### config.mk
export PLATFORM = asap7
export DESIGN_NAME = nibble_deserializer_flat
export DESIGN_NICKNAME = d
export VERILOG_FILES = /design/src/rtl/nibble_deserializer_if.sv /design/src/rtl/nibble_deserializer.sv /design/src/flat_wrapper.sv
export SDC_FILE = /design/constraint.sdc
export NUM_CORES = 1
export LEC_CHECK = 0
export BUFFER_PORTS_ARGS = -buffer_cell BUFx4_ASAP7_75t_R
export CELL_PAD_IN_SITES_DETAIL_PLACEMENT = 2
export CELL_PAD_IN_SITES_GLOBAL_PLACEMENT = 2
export CORE_AREA = 2.5 2.5 8.9 9.1
export CORNER = BC
export DETAILED_ROUTE_END_ITERATION = 16
export DIE_AREA = 0 0 11.4 11.6
export PLACE_DENSITY_LB_ADDON = 0.1
export SETUP_SLACK_MARGIN = 2.0
export SKIP_LAST_GASP = 1
export SYNTH_ARGS = -nofsm -noshare
export SYNTH_HDL_FRONTEND = slang
export SYNTH_SLANG_ARGS = --single-unit
### constraint.sdc
# times in ps, capacitances in fF
create_clock -name clock -period 330 [get_ports clock]
set_clock_uncertainty 5 [all_clocks]
set_input_delay 49.5 -clock clock [delete_from_list [all_inputs] [get_ports clock]]
set_output_delay 49.5 -clock clock [all_outputs]
set_load 2 [all_outputs]
### src/rtl/nibble_deserializer_if.sv
// Bus bundle for the serial-to-parallel front end: serial stimulus in, assembled word and status out.
interface nibble_deserializer_if #(
  parameter int WIDTH = 4
);
  logic             enable;
  logic             start;
  logic             serial_in;
  logic [WIDTH-1:0] data_out;
  logic             valid;
  logic             busy;
  logic [7:0]       frame_count;

  modport master (
    output enable, start, serial_in,
    input  data_out, valid, busy, frame_count
  );

  modport slave (
    input  enable, start, serial_in,
    output data_out, valid, busy, frame_count
  );
endinterface

### src/rtl/nibble_deserializer.sv
// Serial-to-parallel front end: collects WIDTH bits per frame, presents the word with a one-cycle
// valid strobe and keeps a wrapping count of completed frames.
module nibble_deserializer #(
  parameter int WIDTH     = 4,
  parameter bit MSB_FIRST = 1'b1
) (
  input  logic                  clock,
  input  logic                  reset,
  nibble_deserializer_if.slave  bus
);
  localparam int CNT_W = $clog2(WIDTH + 1);
  localparam logic [CNT_W-1:0] LAST_CNT = CNT_W'(WIDTH - 1);

  typedef enum logic [1:0] {
    IDLE  = 2'd0,
    SHIFT = 2'd1,
    DONE  = 2'd2
  } state_t;

  state_t           state_r, state_nxt_s;
  logic [CNT_W-1:0] cnt_r, cnt_nxt_s;
  logic [WIDTH-1:0] shreg_r, shreg_nxt_s;
  logic             load_s;
  logic [WIDTH-1:0] data_out_r;
  logic             valid_r;
  logic             busy_r;
  logic [7:0]       frame_count_r;

  function automatic logic [WIDTH-1:0] shift_in(input logic [WIDTH-1:0] cur, input logic bit_in);
    if (MSB_FIRST) begin
      return {cur[WIDTH-2:0], bit_in};
    end else begin
      return {bit_in, cur[WIDTH-1:1]};
    end
  endfunction

  // Next-state, shift and word-completion decode.
  always_comb begin
    state_nxt_s = state_r;
    cnt_nxt_s   = cnt_r;
    shreg_nxt_s = shreg_r;
    load_s      = 1'b0;
    case (state_r)
      IDLE: begin
        if (bus.start && bus.enable) begin
          shreg_nxt_s = shift_in({WIDTH{1'b0}}, bus.serial_in);
          cnt_nxt_s   = CNT_W'(1);
          state_nxt_s = SHIFT;
        end else begin
          state_nxt_s = IDLE;
        end
      end
      SHIFT: begin
        if (bus.enable) begin
          shreg_nxt_s = shift_in(shreg_r, bus.serial_in);
          cnt_nxt_s   = cnt_r + CNT_W'(1);
          if (cnt_r == LAST_CNT) begin
            load_s      = 1'b1;
            state_nxt_s = DONE;
          end else begin
            state_nxt_s = SHIFT;
          end
        end else begin
          state_nxt_s = SHIFT;
        end
      end
      DONE: begin
        // Back-to-back frames: a start here is bit 1 of the next word.
        if (bus.start && bus.enable) begin
          shreg_nxt_s = shift_in({WIDTH{1'b0}}, bus.serial_in);
          cnt_nxt_s   = CNT_W'(1);
          state_nxt_s = SHIFT;
        end else begin
          cnt_nxt_s   = {CNT_W{1'b0}};
          state_nxt_s = IDLE;
        end
      end
      default: begin
        cnt_nxt_s   = {CNT_W{1'b0}};
        state_nxt_s = IDLE;
      end
    endcase
  end

  // State, datapath and registered outputs.
  always_ff @(posedge clock) begin
    if (reset) begin
      state_r       <= IDLE;
      cnt_r         <= {CNT_W{1'b0}};
      shreg_r       <= {WIDTH{1'b0}};
      data_out_r    <= {WIDTH{1'b0}};
      valid_r       <= 1'b0;
      busy_r        <= 1'b0;
      frame_count_r <= 8'd0;
    end else begin
      state_r <= state_nxt_s;
      cnt_r   <= cnt_nxt_s;
      shreg_r <= shreg_nxt_s;
      valid_r <= (state_nxt_s == DONE);
      busy_r  <= (state_nxt_s == SHIFT);
      if (load_s) begin
        data_out_r    <= shreg_nxt_s;
        frame_count_r <= frame_count_r + 8'd1;
      end else begin
        data_out_r    <= data_out_r;
        frame_count_r <= frame_count_r;
      end
    end
  end

  assign bus.data_out    = data_out_r;
  assign bus.valid       = valid_r;
  assign bus.busy        = busy_r;
  assign bus.frame_count = frame_count_r;
endmodule

### src/flat_wrapper.sv
// flat-port wrapper written by rule: the top's interface ports become plain ports
module nibble_deserializer_flat 
#(
  parameter int WIDTH     = 4,
  parameter bit MSB_FIRST = 1'b1
)
  (clock, reset, bus_enable, bus_start, bus_serial_in, bus_data_out, bus_valid, bus_busy, bus_frame_count);
  nibble_deserializer_if #(.WIDTH(WIDTH)) bus_i ();
  input  logic clock;
  input  logic reset;
  input wire logic [$bits(bus_i.enable)-1:0] bus_enable;
  input wire logic [$bits(bus_i.start)-1:0] bus_start;
  input wire logic [$bits(bus_i.serial_in)-1:0] bus_serial_in;
  output wire logic [$bits(bus_i.data_out)-1:0] bus_data_out;
  output wire logic [$bits(bus_i.valid)-1:0] bus_valid;
  output wire logic [$bits(bus_i.busy)-1:0] bus_busy;
  output wire logic [$bits(bus_i.frame_count)-1:0] bus_frame_count;
  assign bus_i.enable = bus_enable;
  assign bus_i.start = bus_start;
  assign bus_i.serial_in = bus_serial_in;
  assign bus_data_out = bus_i.data_out;
  assign bus_valid = bus_i.valid;
  assign bus_busy = bus_i.busy;
  assign bus_frame_count = bus_i.frame_count;
  nibble_deserializer #(.WIDTH(WIDTH), .MSB_FIRST(MSB_FIRST)) u_core (.clock(clock), .reset(reset), .bus(bus_i));
endmodule
==> impl_metrics.py, run 1 <==
metrics = {
    "floorplan": {
        "core-area_um2": 39.2,
        "initial_core_util": 0.377,
        "ios": 19,
        "die_x_um": 11.4,
        "die_h_um": 11.6,
        "die_area_um2": 132,
        "rows": 23,
    },
    "clocking": {
        "cts_max_path_buffers": 2,
        "holdBufCountCts": 0,
        "cts_tree": "built",
        "numCtsBuffers": 3,
        "clock-sinks": 20,
        "cts_max_level": 1,
        "root_buffer": "BUFx2",
        "post_cts_resized": 0,
        "cts_setup_buffers": 0,
        "cts.clk_slew.worst_paths_ps": 28,
        "clock_latency_ps": 35,
    },
    "route": {
        "drc_errors": 0,
        "vias": 1033,
        "route.m3.wl_um": 169,
        "wl_um": 342,
        "m2_length_um": 133,
        "antenna_left": 0,
        "wl_per_cell_um": 1.97,
        "dr.pass1.iters": 2,
        "drt-initial-drc-count": 36,
        "routed-wl-m4_um": 25,
        "via_per_inst": 5.94,
    },
    "hold_path": {
        "hold_class": "in -> reg",
    },
    "synth": {
        "synth_commonest_cells": "DFFHQNx1, INVx1, NOR2x1, OR3x1",
        "synth_cell_types": 28,
        "ys_ff_latch": 20,
        "yosysSeqAreaShare": 0.394,
        "synth_area_per_cell_um2": 0.132,
        "synth_top_area_cell": "DFFHQNx1",
        "synth.most_common_cell": "DFFHQNx1",
        "yosysWarnings": 1,
        "synth_area_leaders": "DFFHQNx1, AOI211x1, AND5x1",
        "ys.flop_type": "DFFHQNx1",
        "synthesis.area_um2": 14.8,
        "async_reset_ff_frac": 0,
        "syn_inst": 112,
        "synth_top_area_share": 0.394,
        "syn_nets": 117,
    },
    "job": {
        "cap_violations": 0,
    },
    "timing": {
        "fin_setup_tns_ps": 0,
        "slew_headroom": 0.793,
        "drv_slew": 0,
        "rsz0062_at_grt": "false",
        "worst_slew_pin_slew_ps": 66.1,
        "post-route-min-period_ps": 207,
        "setup_viol": 0,
        "finalHoldViolCount": 0,
        "fmax_mhz": 4830,
        "fin_crit_sh": 0.627,
    },
    "cells_and_area": {
        "nFillCells": 270,
        "antenna_cells": 0,
        "drive_above_1_share": 0.352,
        "syn_to_final_growth_pct": 19.4,
        "nNetsFinal": 134,
    },
    "placement": {
        "hpwl_um": 270,
        "place.gp.congestion": 0.468,
        "io_buffers": 18,
    },
    "setup_path": {
        "critPathArrivalTime_ps": 152,
        "worstSetupPathType": "reg -> out",
        "worstSetupStartpointType": "flop",
        "end_kind": "output pin",
        "crit_fanout": 11,
        "cp.required_ps": 276,
    },
    "power": {
        "switchingPower_mw": 0.0422,
        "power_frac_seq": 0.609,
        "p_total_mw": 0.156,
        "p_leak_nw": 10.2,
        "swShare": 0.271,
        "powerDensity_nw_per_um2": 8830,
        "vdd_drop_max_v": 0.00250,
        "pwr-share-clk": 0.292,
        "p_comb_frac": 0.098,
        "intPower_mw": 0.114,
    },
    "global_route": {
        "grt_usage": 0.0319,
        "grt_start_max_net_pins": 14,
        "grt_overflow_total": 0,
        "grt_pass1_wl_um": 548,
        "first_global_vias": 1071,
    },
    "outcome": {
        "outcome": "finished, final reports clean",
    },
}
-- per-stage QoR --
step	area (um2)	cells	setup WS, ps	hold WS (ps)	util
floorplan	14.8	112	163	34.1	-
global placement	17.4	170	138	35.7	0.443
detailed placement	17.4	170	137	36.2	0.443
CTS	17.7	174	123	27.8	0.450
global route	17.7	174	118	27.3	0.450
finish	17.7	174	123	27.6	0.450
-- kinds of logic (layout without fill, tap and decap cells) --
kind of cell | after synthesis | in the layout | share of synthesized area
AOI/OAI and AO/OA | 26 | 26 | 0.221
xor gates and xnor gates | 1 | 1 | 0.0108
buffers and inverters | 23 | 39 | 0.0927
DFF | 20 | 20 | 0.394
and+or+nand+nor | 42 | 42 | 0.281
-- power by group through the flow --
stage	clock network [mW]	logic, mW	registers, mW
2_1_floorplan	0	0.0131	0.0976
3_3_place_gp	0	0.0152	0.0986
3_5_place_dp	0	0.0154	0.0986
4_1_cts	0.0470	0.0154	0.0950
5_1_grt	0.0491	0.0161	0.0952
6_report	0.0455	0.0153	0.0950
-- layout by cell type, fill, tap and decap left out, types with 3 or more instances in the layout --
master	instances
OR3x1	7
AND5x1	6
OA211x2	3
AO21x1	4
OA21x2	6
AOI211x1	5
BUFx2	3
OR4x1	4
NOR2x1	7
AND3x1	6
NAND2x1	3
INVx1	15
BUFx4	18
AND2x2	4
DFFHQNx1	20
-- per-layer routing --
layer  up-vias  part of all wire  GRT usage
M7           -                 0          0
M6           0                 0          0
M5           0             0.038     0.0107
M4          12             0.073     0.0162
M3          27              0.49     0.0648
M2         567              0.39     0.0631
M1         427                 -          -
-- layout make-up --
| cell class | count | area (um2) | area share |
|---|---|---|---|
| Clock buffer | 3 | 0.219 | 0.0124 |
| Tap cell | 46 | 1.34 | 0.0760 |
| Multi-Input combinational cell | 69 | 7.58 | 0.429 |
| Inverter | 17 | 0.773 | 0.0438 |
| Clock inverter | 1 | 0.0729 | 0.00413 |
| Timing Repair Buffer | 18 | 1.84 | 0.104 |
| Sequential cell | 20 | 5.83 | 0.330 |
-- flip-flops by register name (all words and copies together), names as in the netlist --
name                    count
u_core.bus.frame_count      8
u_core.bus.data_out         4
u_core.bus.valid            1
u_core.shreg_r              3
u_core.cnt_r                3
u_core.state_r              1
-- final timing paths --
path	slack (ps)	depth (start not counted)	end	start
worst max-delay path	123	2	bus_busy	u_core.state_r[0]
worst min-delay path	28	2	u_core.bus.frame_count[6]	reset
worst max register to register	140	4	u_core.bus.frame_count[5]	u_core.state_r[0]
worst min register to register	37	1	u_core.bus.data_out[2]	u_core.bus.data_out[2]
-- critical path, cell delays in order, from the launching register on --
cell      delay [ps]
DFFHQNx1          65
INVx2             25
BUFx4             25
Note: power is estimated with default switching activity, not from simulation.
==> run 2: changes to the inputs <==
- CORE_AREA: 2.5 2.5 8.9 9.1 -> 2.5 2.5 9.1 9.3
- DIE_AREA: 0 0 11.4 11.6 -> 0 0 11.6 11.8
- clock period: 330 -> 210 ps (I/O delays scaled with it)
==> run 2 against run 1 <==
Global-route usage down 0.17 points; first-iteration DRC count down 72%; power up 61%; sequential share of layout area down 0.51 points.
==> impl_metrics.py, run 2 (synthesized netlist as in run 1, its figures left out) <==
metrics = {
    "outcome": {
        "outcome": "finished, final reports clean",
    },
    "cells_and_area": {
        "antenna_cells": 0,
        "multi_input_area_um2": 7.58,
        "syn_to_final_growth_pct": 21.3,
        "nNetsFinal": 136,
        "layout.cells.non_filler": 178,
        "final_common_cell": "DFFHQNx1",
        "nFillCells": 269,
        "layout_common_cells": "DFFHQNx1, BUFx4, INVx1",
        "drive_above_1_share": 0.362,
        "area.sequential_um2": 5.83,
        "largest_register_ffs": 8,
    },
    "floorplan": {
        "initial_core_util": 0.349,
        "die_x_um": 11.6,
        "rows": 24,
        "ios": 19,
        "die_area_um2": 137,
        "core-area_um2": 42.3,
        "die_h_um": 11.8,
    },
    "timing": {
        "fin_crit_sh": 0.844,
        "post-route-min-period_ps": 177,
        "setup_viol": 0,
        "fin_setup_tns_ps": 0,
        "slew_headroom": 0.807,
        "rsz0062_at_grt": "false",
        "worst_slew_pin_slew_ps": 61.7,
        "drv_slew": 0,
        "finalHoldViolCount": 0,
        "fmax_mhz": 5640,
    },
    "setup_path": {
        "worstSetupPathType": "reg -> out",
        "critPathArrivalTime_ps": 141,
        "worstSetupStartpointType": "flop",
        "reg2reg_slack_ps": 38,
        "end_kind": "output pin",
        "cp.required_ps": 174,
        "crit_fanout": 9,
    },
    "power": {
        "vdd_drop_max_v": 0.00244,
        "powerDensity_nw_per_um2": 14000,
        "p_total_mw": 0.252,
        "p_leak_nw": 10.5,
    },
    "clocking": {
        "clock_latency_ps": 35,
        "holdBufCountCts": 0,
        "cts.clk_slew.worst_paths_ps": 26,
        "cts_tree": "built",
        "cts_setup_buffers": 0,
        "cts_max_path_buffers": 2,
        "cts_max_level": 1,
        "numCtsBuffers": 3,
        "clock-sinks": 20,
        "post_cts_resized": 0,
        "root_buffer": "BUFx2",
    },
    "global_route": {
        "grt_usage": 0.0302,
        "grt_start_max_net_pins": 14,
        "grt_pass1_wl_um": 529,
        "grt_overflow_total": 0,
        "first_global_vias": 1037,
    },
    "route": {
        "wl_per_cell_um": 1.86,
        "dr.pass1.iters": 2,
        "drt-initial-drc-count": 10,
        "via_per_inst": 6.10,
        "routed-wl-m4_um": 25,
        "route.m3.wl_um": 150,
        "wl_um": 331,
        "m2_length_um": 144,
        "antenna_left": 0,
        "drc_errors": 0,
        "vias": 1086,
    },
    "job": {
        "cap_violations": 0,
    },
    "placement": {
        "io_buffers": 18,
        "place.gp.congestion": 0.494,
        "hpwl_um": 272,
        "post-place-cells": 174,
    },
    "hold_path": {
        "hold_class": "in -> reg",
    },
}
## run 2: cell count changes in the layout (fill, tap and decap cells not counted)
cell,change
BUFx4f,+1
INVx3,-1
BUFx3,+2
## run 2: per-layer routing
metal,GRT usage,share of wire,up-vias
M6,0,0,0
M4,0.0145,0.076,13
M3,0.0564,0.45,44
M5,0.0102,0.033,0
M7,0,0,-
M2,0.0660,0.44,598
M1,-,-,431
## run 2: stage by stage
stage / utilization / hold slack, ps / cell area (um2) / setup slack, ps
global placement: 0.416 / 35.6 / 17.6 / 35.6
detailed placement: 0.416 / 35.5 / 17.6 / 33.9
finish: 0.424 / 10.7 / 17.9 / 32.7
global route: 0.424 / 10.9 / 17.9 / 26.8
floorplan: - / 34.1 / 14.8 / 44.3
CTS: 0.424 / 9.99 / 17.9 / 30.5
## run 2: layout make-up
class,instances,share of cell area
Tap cell,48,0.0780
Timing Repair Buffer,20,0.112
Sequential cell,20,0.325
Multi-Input combinational cell,69,0.423
Clock buffer,4,0.0187
Inverter,17,0.0431
## run 2: critical path, stage by stage (launching register included)
cell,delay [ps]
DFFHQNx1,65
INVx2,16
BUFx4,24
## run 2: final timing paths
path	start	endpoint	cells after the start
max	u_core.bus.valid	bus_valid	2
min	reset	u_core.bus.frame_count[6]	2
max reg2reg	u_core.cnt_r[0]	u_core.bus.frame_count[5]	4
min reg2reg	u_core.bus.data_out[3]	u_core.bus.data_out[3]	1
## run 2: power by group
| group | internal (mW) | total (mW) | switching (mW) |
|---|---|---|---|
| clock network | 0.0309 | 0.0777 | 0.0468 |
| registers | 0.145 | 0.148 | 0.00245 |
| logic | 0.0115 | 0.0261 | 0.0146 |
| total | 0.188 | 0.252 | 0.0638 |
==> run 3: changes to the inputs <==
- CORE_AREA: 2.5 2.5 9.1 9.3 -> 2.5 2.5 9.4 9.6
- DIE_AREA: 0 0 11.6 11.8 -> 0 0 11.9 12.1
- clock period: 210 -> 150 ps (I/O delays scaled with it)
==> run 3 against run 2 <==
Die area grew 5.2%; clock-buffer cell count is the same; critical path depth grew 2; combinational power grew 100%; sequential cell count is the same; final cell count grew 21%; utilization grew 4.5 points; worst hold slack gained 2.9 ps; register-to-register slack lost 47 ps; via count grew 13%; sequential share of layout area shrank 5.7 points; the run now ends with negative setup slack unresolved; cell area grew 21%.
==> impl_metrics.py, run 3 (synthesized netlist as in run 1, its figures left out) <==
metrics = {
    "clocking": {
        "cts.clk_slew.worst_paths_ps": 27,
        "root_buffer": "BUFx2",
        "cts_tree": "built",
        "cts_max_path_buffers": 2,
        "clock_latency_ps": 35,
        "numCtsBuffers": 3,
        "holdBufCountCts": 0,
        "clock-sinks": 20,
        "cts_max_level": 1,
    },
    "power": {
        "power_frac_seq": 0.561,
        "switchingPower_mw": 0.0934,
        "intPower_mw": 0.274,
        "swShare": 0.254,
        "pwr-share-clk": 0.297,
        "p_leak_nw": 16.0,
        "p_total_mw": 0.368,
        "vdd_drop_max_v": 0.00296,
        "p_comb_frac": 0.142,
        "powerDensity_nw_per_um2": 16900,
    },
    "placement": {
        "place.gp.congestion": 0.484,
        "place_ws_ps": -10.3,
        "hpwl_um": 303,
        "io_buffers": 18,
    },
    "outcome": {
        "violations": "negative setup slack",
        "outcome": "finished with violations",
    },
    "setup_path": {
        "critPathArrivalTime_ps": 189,
        "worstSetupStartpointType": "flop",
        "cp.required_ps": 181,
        "critPathSlowestCell": "DFFHQNx1",
        "end_kind": "flop",
        "crit_fanout": 5,
        "worstSetupPathType": "reg -> reg",
        "crit_chain": "BUFx3 -> OR5x1 -> OR3x1 -> AO21x2",
        "cp_slowest_stage_delay_ps": 48,
    },
    "route": {
        "vias": 1230,
        "drt-initial-drc-count": 6,
        "via_per_inst": 5.69,
        "dr.pass1.iters": 2,
        "antenna_left": 0,
        "wl_per_cell_um": 1.81,
        "drc_errors": 0,
        "wl_um": 391,
    },
    "floorplan": {
        "die_h_um": 12.1,
        "rows": 25,
        "die_area_um2": 144,
        "die_x_um": 11.9,
        "initial_core_util": 0.319,
        "ios": 19,
        "core-area_um2": 46.3,
    },
    "timing": {
        "slew_headroom": 0.871,
        "setup_viol": 16,
        "finalHoldViolCount": 0,
        "worst_slack_ps": -8.54,
        "drv_slew": 0,
        "rsz0062_at_grt": "true",
        "fmax_mhz": 6310,
        "worst_slew_pin_slew_ps": 41.1,
        "post-route-min-period_ps": 159,
        "whs_ps": 13.7,
        "fin_setup_tns_ps": -56.3,
        "fin_crit_sh": 1.06,
    },
    "cells_and_area": {
        "largest_register_ffs": 8,
        "utilization": 0.469,
        "nNetsFinal": 172,
        "final_common_cell": "BUFx3",
        "layout_common_cells": "BUFx3, DFFHQNx1, BUFx4",
        "drive_above_1_share": 0.524,
        "antenna_cells": 0,
        "syn_to_final_growth_pct": 46.8,
    },
    "job": {
        "cap_violations": 0,
    },
    "global_route": {
        "grt_overflow_total": 0,
        "grt_pass1_wl_um": 628,
        "grt_usage": 0.0340,
        "grt_start_max_net_pins": 13,
        "first_global_vias": 1259,
    },
    "hold_path": {
        "hold_class": "in -> reg",
    },
}
[run 3: final cells by class]
class                   count  area (um2)
fillers                   303        24.6
multi-input cells          69        7.65
flip-flops and latches     20        5.83
repair buffers             56        5.61
well taps                  50        1.46
inverters                  17       0.816
clock buffers               4       0.335
[run 3: worst max-delay path: cells and delay by family, from the launching register on]
kind            cells  cell delay (ps)
flops               1               48
buf+inv             1               19
simple gates        2               68
compound gates      1               18
[run 3: per-stage QoR]
| step | std cells | area [um2] |
|---|---|---|
| global route | 216 | 21.7 |
| floorplan | 112 | 14.9 |
| finish | 216 | 21.7 |
| CTS | 211 | 21.1 |
| detailed placement | 197 | 19.5 |
| global placement | 197 | 19.5 |
[run 3: final timing paths]
kind / from / cells after the start / endpoint / slack (ps)
max reg2reg: u_core.state_r[0] / 4 / u_core.bus.frame_count[5] / -9
min: bus_serial_in / 3 / u_core.shreg_r[0] / 14
min reg2reg: u_core.bus.data_out[2] / 1 / u_core.bus.data_out[2] / 36
max: u_core.state_r[0] / 4 / u_core.bus.frame_count[5] / -9
[run 3: timing repair]
action	CTS	global route
gates resized for setup	14	5
pin swaps	5	3
endpoints found under the hold margin	0	0
setup buffers	10	5
endpoints found under the setup margin	21	25
[run 3: power groups by stage]
stage	sequential (mW)	clock, mW	combinational [mW]
final	0.206	0.109	0.0523
after global routing	0.207	0.117	0.0549
after CTS	0.206	0.114	0.0499
after detailed placement	0.215	0	0.0434
after global placement	0.215	0	0.0430
after floorplan	0.215	0	0.0288
[run 3: layer usage]
layer / track usage / wire length, um / up-vias
M1: - / - / 503
M2: 0.0726 / 164 / 679
M3: 0.0671 / 189 / 35
M4: 0.0170 / 30 / 13
M5: 0.00781 / 7 / 0
M6: 0 / 0 / 0
M7: 0 / 0 / -
